$ cat config.mk
export PLATFORM = asap7
export DESIGN_NAME = mem_access_unit
export DESIGN_NICKNAME = d
export VERILOG_FILES = /design/src/rtl/mem_access_unit.sv
export SDC_FILE = /design/constraint.sdc
export NUM_CORES = 1
export LEC_CHECK = 0
export BUFFER_PORTS_ARGS = -buffer_cell BUFx2_ASAP7_75t_R
export CORE_UTILIZATION = 56
export CORNER = BC
export DETAILED_ROUTE_END_ITERATION = 10
export GPL_TIMING_DRIVEN = 0
export PLACE_DENSITY = 0.88
export SETUP_SLACK_MARGIN = 40.0
export SLEW_MARGIN = 30
export SYNTH_ARGS = -nofsm -noshare
export SYNTH_HDL_FRONTEND = slang
export SYNTH_SLANG_ARGS = --single-unit
$ cat constraint.sdc
# times in ps, capacitances in fF
create_clock -name clock -period 360 [get_ports clock]
set_input_delay 18 -clock clock [delete_from_list [all_inputs] [get_ports clock]]
set_output_delay 18 -clock clock [all_outputs]
set_load 0.5 [all_outputs]
$ cat src/rtl/mem_access_unit.sv
// mem_access_unit: load/store unit between execute and the data memory port.
// Decodes LOAD/STORE, builds byte enables and lane-shifted store data, runs a
// req/ack handshake with timeout and returns extended load data.
// Optional build macro: MISALIGN_TRAP_EN (trap misaligned accesses instead of
// forcing natural alignment).
module mem_access_unit #(
    parameter int DATA_W  = 32,
    parameter int ADDR_W  = 32,
    parameter int TIMEOUT = 16
) (
    input  logic                clock,
    input  logic                reset,
    input  logic                req_valid,
    output logic                req_ready,
    input  logic [31:0]         inst,
    input  logic [ADDR_W-1:0]   addr,
    input  logic [DATA_W-1:0]   store_data,
    output logic                resp_valid,
    output logic [DATA_W-1:0]   load_data,
    output logic                resp_misaligned,
    output logic                resp_err,
    output logic                mem_req,
    output logic                mem_we,
    output logic [ADDR_W-1:0]   mem_addr,
    output logic [DATA_W/8-1:0] mem_be,
    output logic [DATA_W-1:0]   mem_wdata,
    input  logic                mem_ack,
    input  logic [DATA_W-1:0]   mem_rdata
);
    localparam int BE_W   = DATA_W / 8;
    localparam int LANE_W = $clog2(BE_W);
    localparam int CNT_W  = (TIMEOUT > 1) ? $clog2(TIMEOUT) : 1;
    localparam logic [6:0] OP_LOAD  = 7'b0000011;
    localparam logic [6:0] OP_STORE = 7'b0100011;

    typedef enum logic [1:0] {IDLE, REQ, RESP} state_t;

    state_t             state_q, state_d;
    logic [CNT_W-1:0]   wait_q, wait_d;
    logic               mem_we_q, mem_we_d;
    logic [ADDR_W-1:0]  mem_addr_q, mem_addr_d;
    logic [BE_W-1:0]    mem_be_q, mem_be_d;
    logic [DATA_W-1:0]  mem_wdata_q, mem_wdata_d;
    logic [1:0]         size_q, size_d;
    logic               zext_q, zext_d;
    logic [LANE_W-1:0]  lane_q, lane_d;
    logic [DATA_W-1:0]  load_data_q, load_data_d;
    logic               err_q, err_d;
    logic               mis_q, mis_d;

    logic [1:0]         size;
    logic               zext, is_load, is_store, is_mem, illegal, misaligned;
    logic [LANE_W-1:0]  lane;
    logic [BE_W-1:0]    be_base;
    logic [DATA_W-1:0]  shifted, extracted;
    logic               sign_bit;

    // Instruction bits that play no part in a memory access.
    logic unused_inst_bits;
    assign unused_inst_bits = ^{inst[31:15], inst[11:7]};

    // Decode the presented instruction: class, size, legality, lane and enables.
    always_comb begin
        int nbytes;
        size     = inst[13:12];
        zext     = inst[14];
        is_load  = (inst[6:0] == OP_LOAD);
        is_store = (inst[6:0] == OP_STORE);
        is_mem   = is_load | is_store;
        // Stores have no unsigned form; 32-bit memories have no D or LWU.
        illegal  = is_mem && ((is_store && zext) ||
                   ((DATA_W == 32) && ((size == 2'd3) || (is_load && zext && size == 2'd2))));
`ifdef MISALIGN_TRAP_EN
        case (size)
            2'd1:    misaligned = addr[0];
            2'd2:    misaligned = (addr[1:0] != 2'b00);
            2'd3:    misaligned = (addr[2:0] != 3'b000);
            default: misaligned = 1'b0;
        endcase
`else
        misaligned = 1'b0;
`endif
        // Clearing lane bits below the size gives natural alignment; a no-op
        // for aligned addresses, which are the only ones reaching memory in trap mode.
        lane = addr[LANE_W-1:0];
        for (int i = 0; i < LANE_W; i++) begin
            if (i < int'(size)) lane[i] = 1'b0;
        end
        nbytes = 1 << size;
        for (int i = 0; i < BE_W; i++) begin
            be_base[i] = (i < nbytes);
        end
    end

    // Align returned data to bit 0, truncate to the access size and extend.
    always_comb begin
        int nbits;
        shifted = mem_rdata >> {lane_q, 3'b000};
        nbits   = 8 << size_q;
        case (size_q)
            2'd0:    sign_bit = shifted[7];
            2'd1:    sign_bit = shifted[15];
            2'd2:    sign_bit = shifted[31];
            default: sign_bit = shifted[DATA_W-1];
        endcase
        for (int i = 0; i < DATA_W; i++) begin
            extracted[i] = (i < nbits) ? shifted[i] : (sign_bit & ~zext_q);
        end
    end

    // Next-state logic: accept in IDLE, handshake/timeout in REQ, one-cycle RESP.
    always_comb begin
        state_d     = state_q;
        wait_d      = wait_q;
        mem_we_d    = mem_we_q;
        mem_addr_d  = mem_addr_q;
        mem_be_d    = mem_be_q;
        mem_wdata_d = mem_wdata_q;
        size_d      = size_q;
        zext_d      = zext_q;
        lane_d      = lane_q;
        load_data_d = load_data_q;
        err_d       = err_q;
        mis_d       = mis_q;
        case (state_q)
            IDLE: begin
                if (req_valid) begin
                    mem_we_d    = is_store;
                    mem_addr_d  = {addr[ADDR_W-1:LANE_W], {LANE_W{1'b0}}};
                    mem_be_d    = be_base << lane;
                    mem_wdata_d = store_data << {lane, 3'b000};
                    size_d      = size;
                    zext_d      = zext;
                    lane_d      = lane;
                    wait_d      = '0;
                    load_data_d = '0;
                    err_d       = illegal;
                    mis_d       = is_mem & ~illegal & misaligned;
                    state_d     = (is_mem && !illegal && !misaligned) ? REQ : RESP;
                end
            end
            REQ: begin
                // An ack in the final allowed cycle still completes normally.
                if (mem_ack) begin
                    state_d = RESP;
                    if (!mem_we_q) load_data_d = extracted;
                end else if (wait_q == CNT_W'(TIMEOUT - 1)) begin
                    state_d = RESP;
                    err_d   = 1'b1;
                end else begin
                    wait_d = wait_q + 1'b1;
                end
            end
            RESP:    state_d = IDLE;
            default: state_d = IDLE;
        endcase
    end

    // State and datapath registers with synchronous reset.
    always_ff @(posedge clock) begin
        if (reset) begin
            state_q     <= IDLE;
            wait_q      <= '0;
            mem_we_q    <= 1'b0;
            mem_addr_q  <= '0;
            mem_be_q    <= '0;
            mem_wdata_q <= '0;
            size_q      <= '0;
            zext_q      <= 1'b0;
            lane_q      <= '0;
            load_data_q <= '0;
            err_q       <= 1'b0;
            mis_q       <= 1'b0;
        end else begin
            state_q     <= state_d;
            wait_q      <= wait_d;
            mem_we_q    <= mem_we_d;
            mem_addr_q  <= mem_addr_d;
            mem_be_q    <= mem_be_d;
            mem_wdata_q <= mem_wdata_d;
            size_q      <= size_d;
            zext_q      <= zext_d;
            lane_q      <= lane_d;
            load_data_q <= load_data_d;
            err_q       <= err_d;
            mis_q       <= mis_d;
        end
    end

    assign req_ready       = (state_q == IDLE);
    assign mem_req         = (state_q == REQ);
    assign resp_valid      = (state_q == RESP);
    assign mem_we          = mem_we_q;
    assign mem_addr        = mem_addr_q;
    assign mem_be          = mem_be_q;
    assign mem_wdata       = mem_wdata_q;
    assign load_data       = load_data_q;
    assign resp_err        = err_q;
    assign resp_misaligned = mis_q;
endmodule

==> results of run 1 <==
synth_stat cells (all sizes together):
master	count	area (µm²)
OA21	26	2.65
AND2	33	2.95
AO211	2	0.467
AND3	9	0.787
BUF	56	4.42
OA211	77	8.98
AO221	4	0.583
OAI22	1	0.146
NAND2	21	1.84
AOI21	5	0.583
OR4	1	0.102
AOI211	11	1.92
DFFHQN	111	32.4
NOR3	1	0.160
AO32	34	3.97
AO21	50	4.37
OAI21	24	2.80
NOR2	19	1.66
AO22	15	1.97
TIELO	1	0.0437
OR5	2	0.233
OR3	15	1.31
AND4	20	2.04
OR2	34	2.97
INV	123	5.41
worst reg2reg max path, stage delays in order (launching register included):
cell and delay [ps]:
DFFHQNx1 52, INVx1 17, OR4x1 40, BUFx3 28, BUFx4f 25, OAI21x1 12, OA211x2 20
worst max path at each step:
stage	startpoint	to	cells after the start
3_3_place_gp	state_q[0]	wait_q[2]	5
2_1_floorplan	state_q[1]	load_data[12]	6
4_1_cts	state_q[0]	wait_q[2]	5
5_1_grt	state_q[1]	load_data[19]	6
6_report	state_q[1]	load_data[19]	6
3_5_place_dp	state_q[0]	wait_q[2]	5
what timing repair did:
item                                   in CTS  in global routing
setup buffers                               0                  0
endpoints found under the hold margin      56                  0
hold buffers                               94                  0
kinds of logic (layout without fill, tap and decap cells):
family | after synthesis | after routing | synth area share
AND/OR/NAND/NOR | 155 | 155 | 0.166
flip-flops | 111 | 111 | 0.382
AO/OA/AOI/OAI | 249 | 249 | 0.336
other | 1 | 3 | 0.000516
buffers and inverters | 179 | 499 | 0.116
report_power, final:
group	internal [mW]	switching, mW	total [mW]
sequential	0.489	0.00932	0.499
clock	0.137	0.161	0.299
combinational	0.142	0.121	0.264
through the flow:
stage               worst slack (ps)  hold WS (ps)
detailed placement               156          34.2
floorplan                        176          20.6
global route                     152         0.283
global placement                 156          34.5
CTS                              162         0.135
finish                           159          1.25
routing by layer:
metal | GRT usage | part of all wire | vias to the layer above
M2 | 0.287 | 0.34 | 4109
M5 | 0.0568 | 0.055 | 0
M7 | 0 | 0 | -
M3 | 0.276 | 0.47 | 686
M1 | - | - | 3043
M6 | 0 | 0 | 0
M4 | 0.0511 | 0.13 | 140
state kept, by name, indices dropped and copies added, names as in the netlist:
| register | flops |
|---|---|
| wait_q | 4 |
| mem_wdata | 32 |
| state_q | 2 |
| mem_be | 4 |
| mem_we | 1 |
| zext_q | 1 |
| size_q | 2 |
| mem_addr | 30 |
| lane_q | 2 |
| load_data | 32 |
| resp_err | 1 |
area by class of cell:
| cell class | count | area share |
|---|---|---|
| multi-input combinational | 404 | 0.380 |
| sequential | 111 | 0.290 |
| timing repair buffer | 304 | 0.198 |
| inverter | 123 | 0.0484 |
| buffer | 56 | 0.0395 |
| tap | 90 | 0.0235 |
| clock buffer | 14 | 0.0170 |
| clock inverter | 2 | 0.00183 |
| tie | 3 | 0.00117 |
==> flow_summary_export.csv, run 1 <==
group,metric,value,unit
place,dpl_cell_area,103,µm²
timing,finalSetupViolations,0,
die,die_w,14.3,µm
timing,fin_crit,201,ps
cells_and_area,final_cell_count_no_fill,1107,
critical_path,slowest_stage,"DFFHQNx1",
hold_path,whs_endpoint,"mem_wdata[15]",
cells_and_area,fillCellCount,753,
drt,firstDrtPassIters,4,
hold_path,hold_class,"primary input to flop",
cells_and_area,multi_input_area,42.5,µm²
die,fp-row-count,45,
die,design.die.area,205,µm²
drt,wl,2.37,mm
cells_and_area,drive_gt1_frac,0.540,
power_and_ir_drop,ir_worst_vdd,3.29,mV
critical_path,r2r_cells,6,
cells_and_area,fin_util,0.750,
cells_and_area,design_area,112,µm²
cts,insertion_delay,51,ps
power_and_ir_drop,power_density,9500,nW/µm²
place,hpwl,1.73,mm
global_routing,grt_max_degree,18,
critical_path,crit_path_end_kind,"flop",
critical_path,path_class,"flop to flop",
cts,htree_levels,3,
die,num_io_pins,238,
place,place_congestion,0.607,
global_routing,grt_overflow_total,0,
cells_and_area,area_growth,31.8,%
critical_path,cp.arrival,244,ps
die,coreArea,149,µm²
critical_path,cp_cell_sequence,"INVx1, OR4x1, BUFx3, BUFx4f, OAI21x1, OA211x2",
critical_path,path_buf_inv,3,
cells_and_area,fin_nets,1144,
drt,drc,0,
cells_and_area,final_cell_mix,"352 x BUFx2, 122 x INVx1, 111 x DFFHQNx1",
timing,finalMaxSlewViolations,0,
place,dp.cells,997,
timing,post-route-period-util,0.558,
power_and_ir_drop,leakage,69.6,nW
critical_path,cp_max_fo,10,
drt,wl_per_cell,2.14,µm
drt,vias_per_cell,7.21,
die,fp.dieH,14.3,µm
drt,drt-initial-drc-count,234,
global_routing,grt_pass1_vias,7574,
cts,root_buffer,"BUFx4",
place,io_buffers,210,
cts,cts-buffers-inserted,9,
timing,finalHoldViolations,0,
drt,dr_wl_m4,312,µm
die,start_util,0.569,
yosys,ys_seq_area_frac,0.382,
critical_path,slowest_delay,52,ps
cells_and_area,n_antenna_cell,0,
yosys,synth_seq_cells,111,
cts,cts_sinks,111,
critical_path,cp_data_required_time,403,ps
status,outcome,"complete, no violations",
timing,timing.setup.tns,0,ps
cts,cts_tree,"built",
timing,rsz0062_at_grt,"no",
critical_path,reg2reg_slack,159,ps
drt,ant_nets,0,
cts,post_cts_resized,0,
yosys,ys_warn_count,1,
cells_and_area,final_common_cell,"BUFx2",
global_routing,grt_pass1_wl,3.65,mm
power_and_ir_drop,finalPower,1.06,mW
timing,clock.fmax,4.97,GHz
global_routing,grtUsageTotal,0.138,
hold_path,worstHoldStart,"store_data[15]",
timing,finClkSkew,3.54,ps
timing,slew_headroom,0.828,
cts,cts.path.max_buffers,2,
drt,wl_m3,1.12,mm
job,maxCapViolCount,0,
drt,m2Wirelength,801,µm
hold_path,holdPathStages,3,
drt,routed-via-count,7978,
critical_path,crit_family,"buffers and inverters",
critical_path,r2r_start,"state_q[1]",
cts,clkSlewWorstSetupHoldPaths,24,ps
critical_path,r2r-end,"load_data[19]",
yosys,synth_cell_type_count,30,
timing,worst_pin_slew,55.1,ps
yosys,syn_area_per_cell,0.122,µm²
cells_and_area,ff_latch_area,32.4,µm²
yosys,syn_area,84.7,µm²
critical_path,start_kind,"flop",
yosys,syn-instance-count,695,
Note: power is estimated with default switching activity, not from simulation.
==> run 2, diff against run 1 <==
--- a/config.mk
+++ b/config.mk
@@ -6,11 +6,11 @@
 export NUM_CORES = 1
 export LEC_CHECK = 0
 export BUFFER_PORTS_ARGS = -buffer_cell BUFx2_ASAP7_75t_R
-export CORE_UTILIZATION = 56
+export CORE_UTILIZATION = 52
 export CORNER = BC
 export DETAILED_ROUTE_END_ITERATION = 10
 export GPL_TIMING_DRIVEN = 0
-export PLACE_DENSITY = 0.88
+export PLACE_DENSITY = 0.83
 export SETUP_SLACK_MARGIN = 40.0
 export SLEW_MARGIN = 30
 export SYNTH_ARGS = -nofsm -noshare
==> constraint.sdc (replaced) <==
# times in ps, capacitances in fF
create_clock -name clock -period 210 [get_ports clock]
set_input_delay 10.5 -clock clock [delete_from_list [all_inputs] [get_ports clock]]
set_output_delay 10.5 -clock clock [all_outputs]
set_load 0.5 [all_outputs]
==> run 2 against run 1 <==
Against the previous run: die area grew 6.6%; worst setup slack lost 130 ps; sequential cell count stayed put; sequential share of layout area shrank 1.8 points; cell area is 6.8% higher; wire length up 7.7%; clock skew increased by 0.36 ps.
==> flow_summary_export.csv, run 2 (synthesis gave the netlist of run 1 again) <==
group,metric,value,unit
status,outcome,"complete, no violations",
critical_path,path_buf_inv,2,
timing,rsz0062_at_grt,"yes",
critical_path,start_kind,"flop",
cts,cts_tree,"built",
cts,cts-buffers-inserted,9,
die,num_io_pins,238,
global_routing,grt_pass1_vias,7711,
timing,post-route-period-util,0.879,
place,io_buffers,210,
power_and_ir_drop,ir_worst_vdd,5.66,mV
drt,wl_per_cell,2.15,µm
timing,finClkSkew,3.90,ps
drt,firstDrtPassIters,4,
critical_path,crit_family,"compound AO/OA/AOI/OAI gates",
drt,routed-via-count,8367,
drt,drc,0,
cells_and_area,fin_nets,1221,
timing,finalMaxSlewViolations,0,
global_routing,grt_pass1_wl,3.77,mm
timing,finalHoldViolations,0,
drt,ant_nets,0,
place,place_congestion,0.600,
cts,insertion_delay,51,ps
critical_path,cp_max_fo,5,
critical_path,slowest_delay,45,ps
critical_path,path_class,"flop to flop",
global_routing,grt_max_degree,18,
drt,vias_per_cell,7.05,
hold_path,hold_class,"primary input to flop",
critical_path,slowest_stage,"DFFHQNx1",
drt,drt-initial-drc-count,183,
critical_path,cp.arrival,228,ps
die,fp-row-count,46,
place,hpwl,1.75,mm
power_and_ir_drop,power_density,15600,nW/µm²
place,dpl_cell_area,103,µm²
global_routing,grt_overflow_total,0,
cells_and_area,design_area,119,µm²
die,design.die.area,218,µm²
cts,cts_sinks,111,
cells_and_area,final_cell_mix,"399 x BUFx2, 120 x INVx1, 109 x DFFHQNx1",
critical_path,cp_data_required_time,254,ps
timing,fin_crit,185,ps
timing,slew_headroom,0.848,
cts,htree_levels,3,
cells_and_area,area_growth,40.8,%
die,coreArea,158,µm²
timing,timing.setup.tns,0,ps
cts,clkSlewWorstSetupHoldPaths,26,ps
timing,clock.fmax,5.42,GHz
die,die_w,14.8,µm
die,fp.dieH,14.8,µm
timing,finalSetupViolations,0,
die,start_util,0.538,
cells_and_area,drive_gt1_frac,0.584,
power_and_ir_drop,leakage,77.3,nW
job,maxCapViolCount,0,
cts,root_buffer,"BUFx4",
critical_path,cp_cell_sequence,"BUFx6f, AND2x4, AO211x2, AND3x1, OA211x2, BUFx6f, OA211x2",
cells_and_area,n_antenna_cell,0,
cells_and_area,final_common_cell,"BUFx2",
critical_path,crit_path_end_kind,"flop",
cts,cts.path.max_buffers,2,
global_routing,grtUsageTotal,0.137,
drt,wl,2.55,mm
timing,worst_pin_slew,48.5,ps
-- run 2: final timing paths --
check | start | to | slack [ps] | cells after the start
hold reg to reg | mem_wdata[14] | mem_wdata[14] | 44 | 2
setup / recovery | lane_q[0] | load_data[24] | 25 | 7
hold / removal | addr[8] | mem_addr[8] | 0.8 | 4
setup reg to reg | lane_q[0] | load_data[24] | 25 | 7
-- run 2: where the power goes --
part	total [mW]	internal [mW]	leakage, nW	switching, mW
registers	0.855	0.839	18.2	0.0164
logic	0.506	0.281	57.5	0.224
clock network	0.503	0.221	1.65	0.283
-- run 2: stage by stage --
step / utilization / power (mW) / hold slack [ps] / setup WS (ps) / cells
after floorplan: - / 1.16 / 13.1 / 30.1 / 697
after global placement: 0.656 / 1.29 / 27.8 / 19.1 / 999
after detailed placement: 0.656 / 1.29 / 28.1 / 17.8 / 999
after CTS: 0.739 / 1.83 / 0.0400 / 28.4 / 1156
after global routing: 0.757 / 1.90 / 0.205 / 24.7 / 1186
final: 0.757 / 1.86 / 0.779 / 25.4 / 1186
-- run 2: area by class of cell --
class | instances | area (µm²)
inverter | 123 | 5.45
timing repair buffer | 380 | 28.2
tie | 3 | 0.131
clock buffer | 13 | 1.74
multi-input combinational | 405 | 43.2
fill | 789 | 38.3
clock inverter | 3 | 0.262
buffer | 56 | 5.31
sequential | 111 | 32.4
tap | 92 | 2.68
-- run 2: worst min-delay path: cells and delay by family --
| family | cells | cell delay [ps] |
|---|---|---|
| compound gates | 1 | 21 |
| buf+inv | 3 | 35 |
-- run 2: repair_timing --
action	4_1_cts	5_1_grt
gates cloned	3	2
hold endpoints to repair	79	25
endpoints found under the setup margin	91	57
gates resized for setup	23	17
pin swaps	7	18
setup buffers	10	3
hold buffers	128	25
-- run 2: routing by layer --
metal / vias up / wire, µm / track usage
M1: 3198 / - / -
M2: 4292 / 821 / 0.287
M3: 732 / 1240 / 0.279
M4: 145 / 368 / 0.0576
M5: 0 / 122 / 0.0432
M6: 0 / 0 / 0
M7: - / 0 / 0
==> run 3, diff against run 2 <==
--- a/config.mk
+++ b/config.mk
@@ -6,6 +6,7 @@
 export NUM_CORES = 1
 export LEC_CHECK = 0
 export BUFFER_PORTS_ARGS = -buffer_cell BUFx2_ASAP7_75t_R
+export CORE_ASPECT_RATIO = 2
 export CORE_UTILIZATION = 52
 export CORNER = BC
 export DETAILED_ROUTE_END_ITERATION = 10
==> run 3 against run 2 <==
Against the previous run: first-iteration DRC count rose by 16%; register-to-register slack got worse by 4 ps; clock skew barely moved; sequential share of layout area fell by 0.27 points; maximum frequency fell by 2.0%; sequential cell count did not move; non-clock buffer count fell by 8; global-route usage rose by 0.93 points; critical path depth did not move; combinational power rose by 2%; count of clock-buffer cells in the layout fell by 1; clock power rose by 1%.
==> flow_summary_export.csv, run 3 (synthesis gave the netlist of run 1 again) <==
group,metric,value,unit
timing,layout_setup_ws,21.7,ps
place,io_buffers,210,
global_routing,grt_max_degree,19,
timing,hold_slack,0.654,ps
critical_path,cp.arrival,233,ps
timing,worst_pin_slew,53.7,ps
timing,post-route-period-util,0.897,
job,maxCapViolCount,0,
critical_path,cp_data_required_time,254,ps
timing,finClkSkew,3.94,ps
die,design.die.area,221,µm²
place,dpl_cell_area,105,µm²
cells_and_area,final_cell_mix,"387 x BUFx2, 120 x INVx1, 109 x DFFHQNx1",
die,coreArea,160,µm²
timing,slew_headroom,0.832,
drt,firstDrtPassIters,4,
cells_and_area,design_area,121,µm²
cells_and_area,n_antenna_cell,0,
cts,clkSlewWorstSetupHoldPaths,26,ps
cts,htree_levels,3,
hold_path,hold_class,"primary input to flop",
cts,root_buffer,"BUFx4",
place,place_congestion,0.582,
place,dp.cells,1039,
cts,cts-buffers-inserted,9,
cells_and_area,drive_gt1_frac,0.584,
timing,clock.fmax,5.31,GHz
cts,cts.path.max_buffers,2,
drt,vias_per_cell,6.95,
status,outcome,"complete, no violations",
cts,cts_tree,"built",
drt,ant_nets,0,
drt,top_layer_used,"M5",
drt,wl_m3,1.47,mm
drt,drc,0,
die,start_util,0.530,
power_and_ir_drop,power_density,15600,nW/µm²
timing,finalHoldViolations,0,
place,place_ws,15.4,ps
timing,rsz0062_at_grt,"yes",
drt,m2Wirelength,715,µm
timing,fin_crit,188,ps
critical_path,path_class,"flop to flop",
power_and_ir_drop,leakage,77.9,nW
drt,dr_wl_m4,271,µm
critical_path,crit_path_end_kind,"flop",
die,num_io_pins,238,
power_and_ir_drop,ir_worst_vdd,4.77,mV
die,fp-row-count,66,
drt,wl_per_cell,2.23,µm
cts,insertion_delay,51,ps
timing,finalMaxSlewViolations,0,
critical_path,cp_max_fo,5,
cells_and_area,fin_nets,1212,
timing,finalSetupViolations,0,
drt,drt-initial-drc-count,212,
cells_and_area,area_growth,42.2,%
drt,wl,2.71,mm
critical_path,start_kind,"flop",
global_routing,grt_overflow_total,0,
cells_and_area,final_cell_count_no_fill,1217,
global_routing,grt_pass1_vias,8105,
die,die_w,11.0,µm
global_routing,grt_pass1_wl,4.09,mm
global_routing,grtUsageTotal,0.146,
cells_and_area,final_common_cell,"BUFx2",
cells_and_area,fillCellCount,716,
die,fp.dieH,20.1,µm
drt,routed-via-count,8460,
place,hpwl,1.91,mm
timing,timing.setup.tns,0,ps
cts,cts_sinks,111,
==> run 3: changes by cell type in the layout (fill, tap and decap cells not counted), moves of 2 or more <==
cell,delta
BUFx12f,+2
AND2x2,-2
BUFx2,-12
AO22x1,-3
AO22x2,+3
INVx5,+2
AND2x4,+2
==> run 3: routing by layer <==
layer | GRT usage | vias to the layer above
M7 | 0 | -
M6 | 0 | 0
M5 | 0.0872 | 0
M4 | 0.0383 | 198
M3 | 0.336 | 717
M2 | 0.243 | 4366
M1 | - | 3179
==> run 3: final cells by class <==
type                            count  area [µm²]  share of cell area
Timing Repair Buffer              372        28.0               0.232
Inverter                          123        5.47              0.0454
Tap cell                          132        3.85              0.0319
Buffer                             56        5.39              0.0448
Tie cell                            3       0.131             0.00109
Multi-Input combinational cell    404        43.2               0.359
Sequential cell                   111        32.4               0.269
Clock buffer                       12        1.66              0.0138
Clock inverter                      4       0.408             0.00339
==> run 3: worst paths after layout <==
path / slack [ps] / start / endpoint / cells past startpoint
worst min-delay path: 0.7 / addr[31] / mem_addr[31] / 4
worst min register to register: 44 / wait_q[3] / wait_q[3] / 1
worst max-delay path: 22 / lane_q[0] / load_data[24] / 7
worst max register to register: 22 / lane_q[0] / load_data[24] / 7
==> run 3: timing repair <==
item | CTS | global route
endpoints found under the setup margin | 98 | 77
hold buffers | 139 | 2
pin swaps | 9 | 14
gates cloned | 5 | 1
resized for setup | 34 | 18
setup buffers | 12 | 3
hold endpoints to repair | 81 | 2
==> run 3: critical path: stages (launching register included) <==
cell	delay, ps
DFFHQNx1	44
BUFx6f	18
AND2x4	14
AO211x2	19
AND3x1	18
OA211x2	28
BUFx6f	17
OA211x2	19
==> run 3: where the power goes <==
| part | internal (mW) | total (mW) | switching, mW |
|---|---|---|---|
| Clock | 0.221 | 0.508 | 0.288 |
| Sequential | 0.839 | 0.856 | 0.0169 |
| Combinational | 0.285 | 0.516 | 0.231 |
| Total | 1.34 | 1.88 | 0.536 |
==> run 3: per-stage QoR <==
stage           util  power, mW
5_1_grt        0.755       1.91
3_3_place_gp   0.654       1.30
2_1_floorplan      -       1.16
4_1_cts        0.747       1.85
6_report       0.755       1.88
3_5_place_dp   0.654       1.30
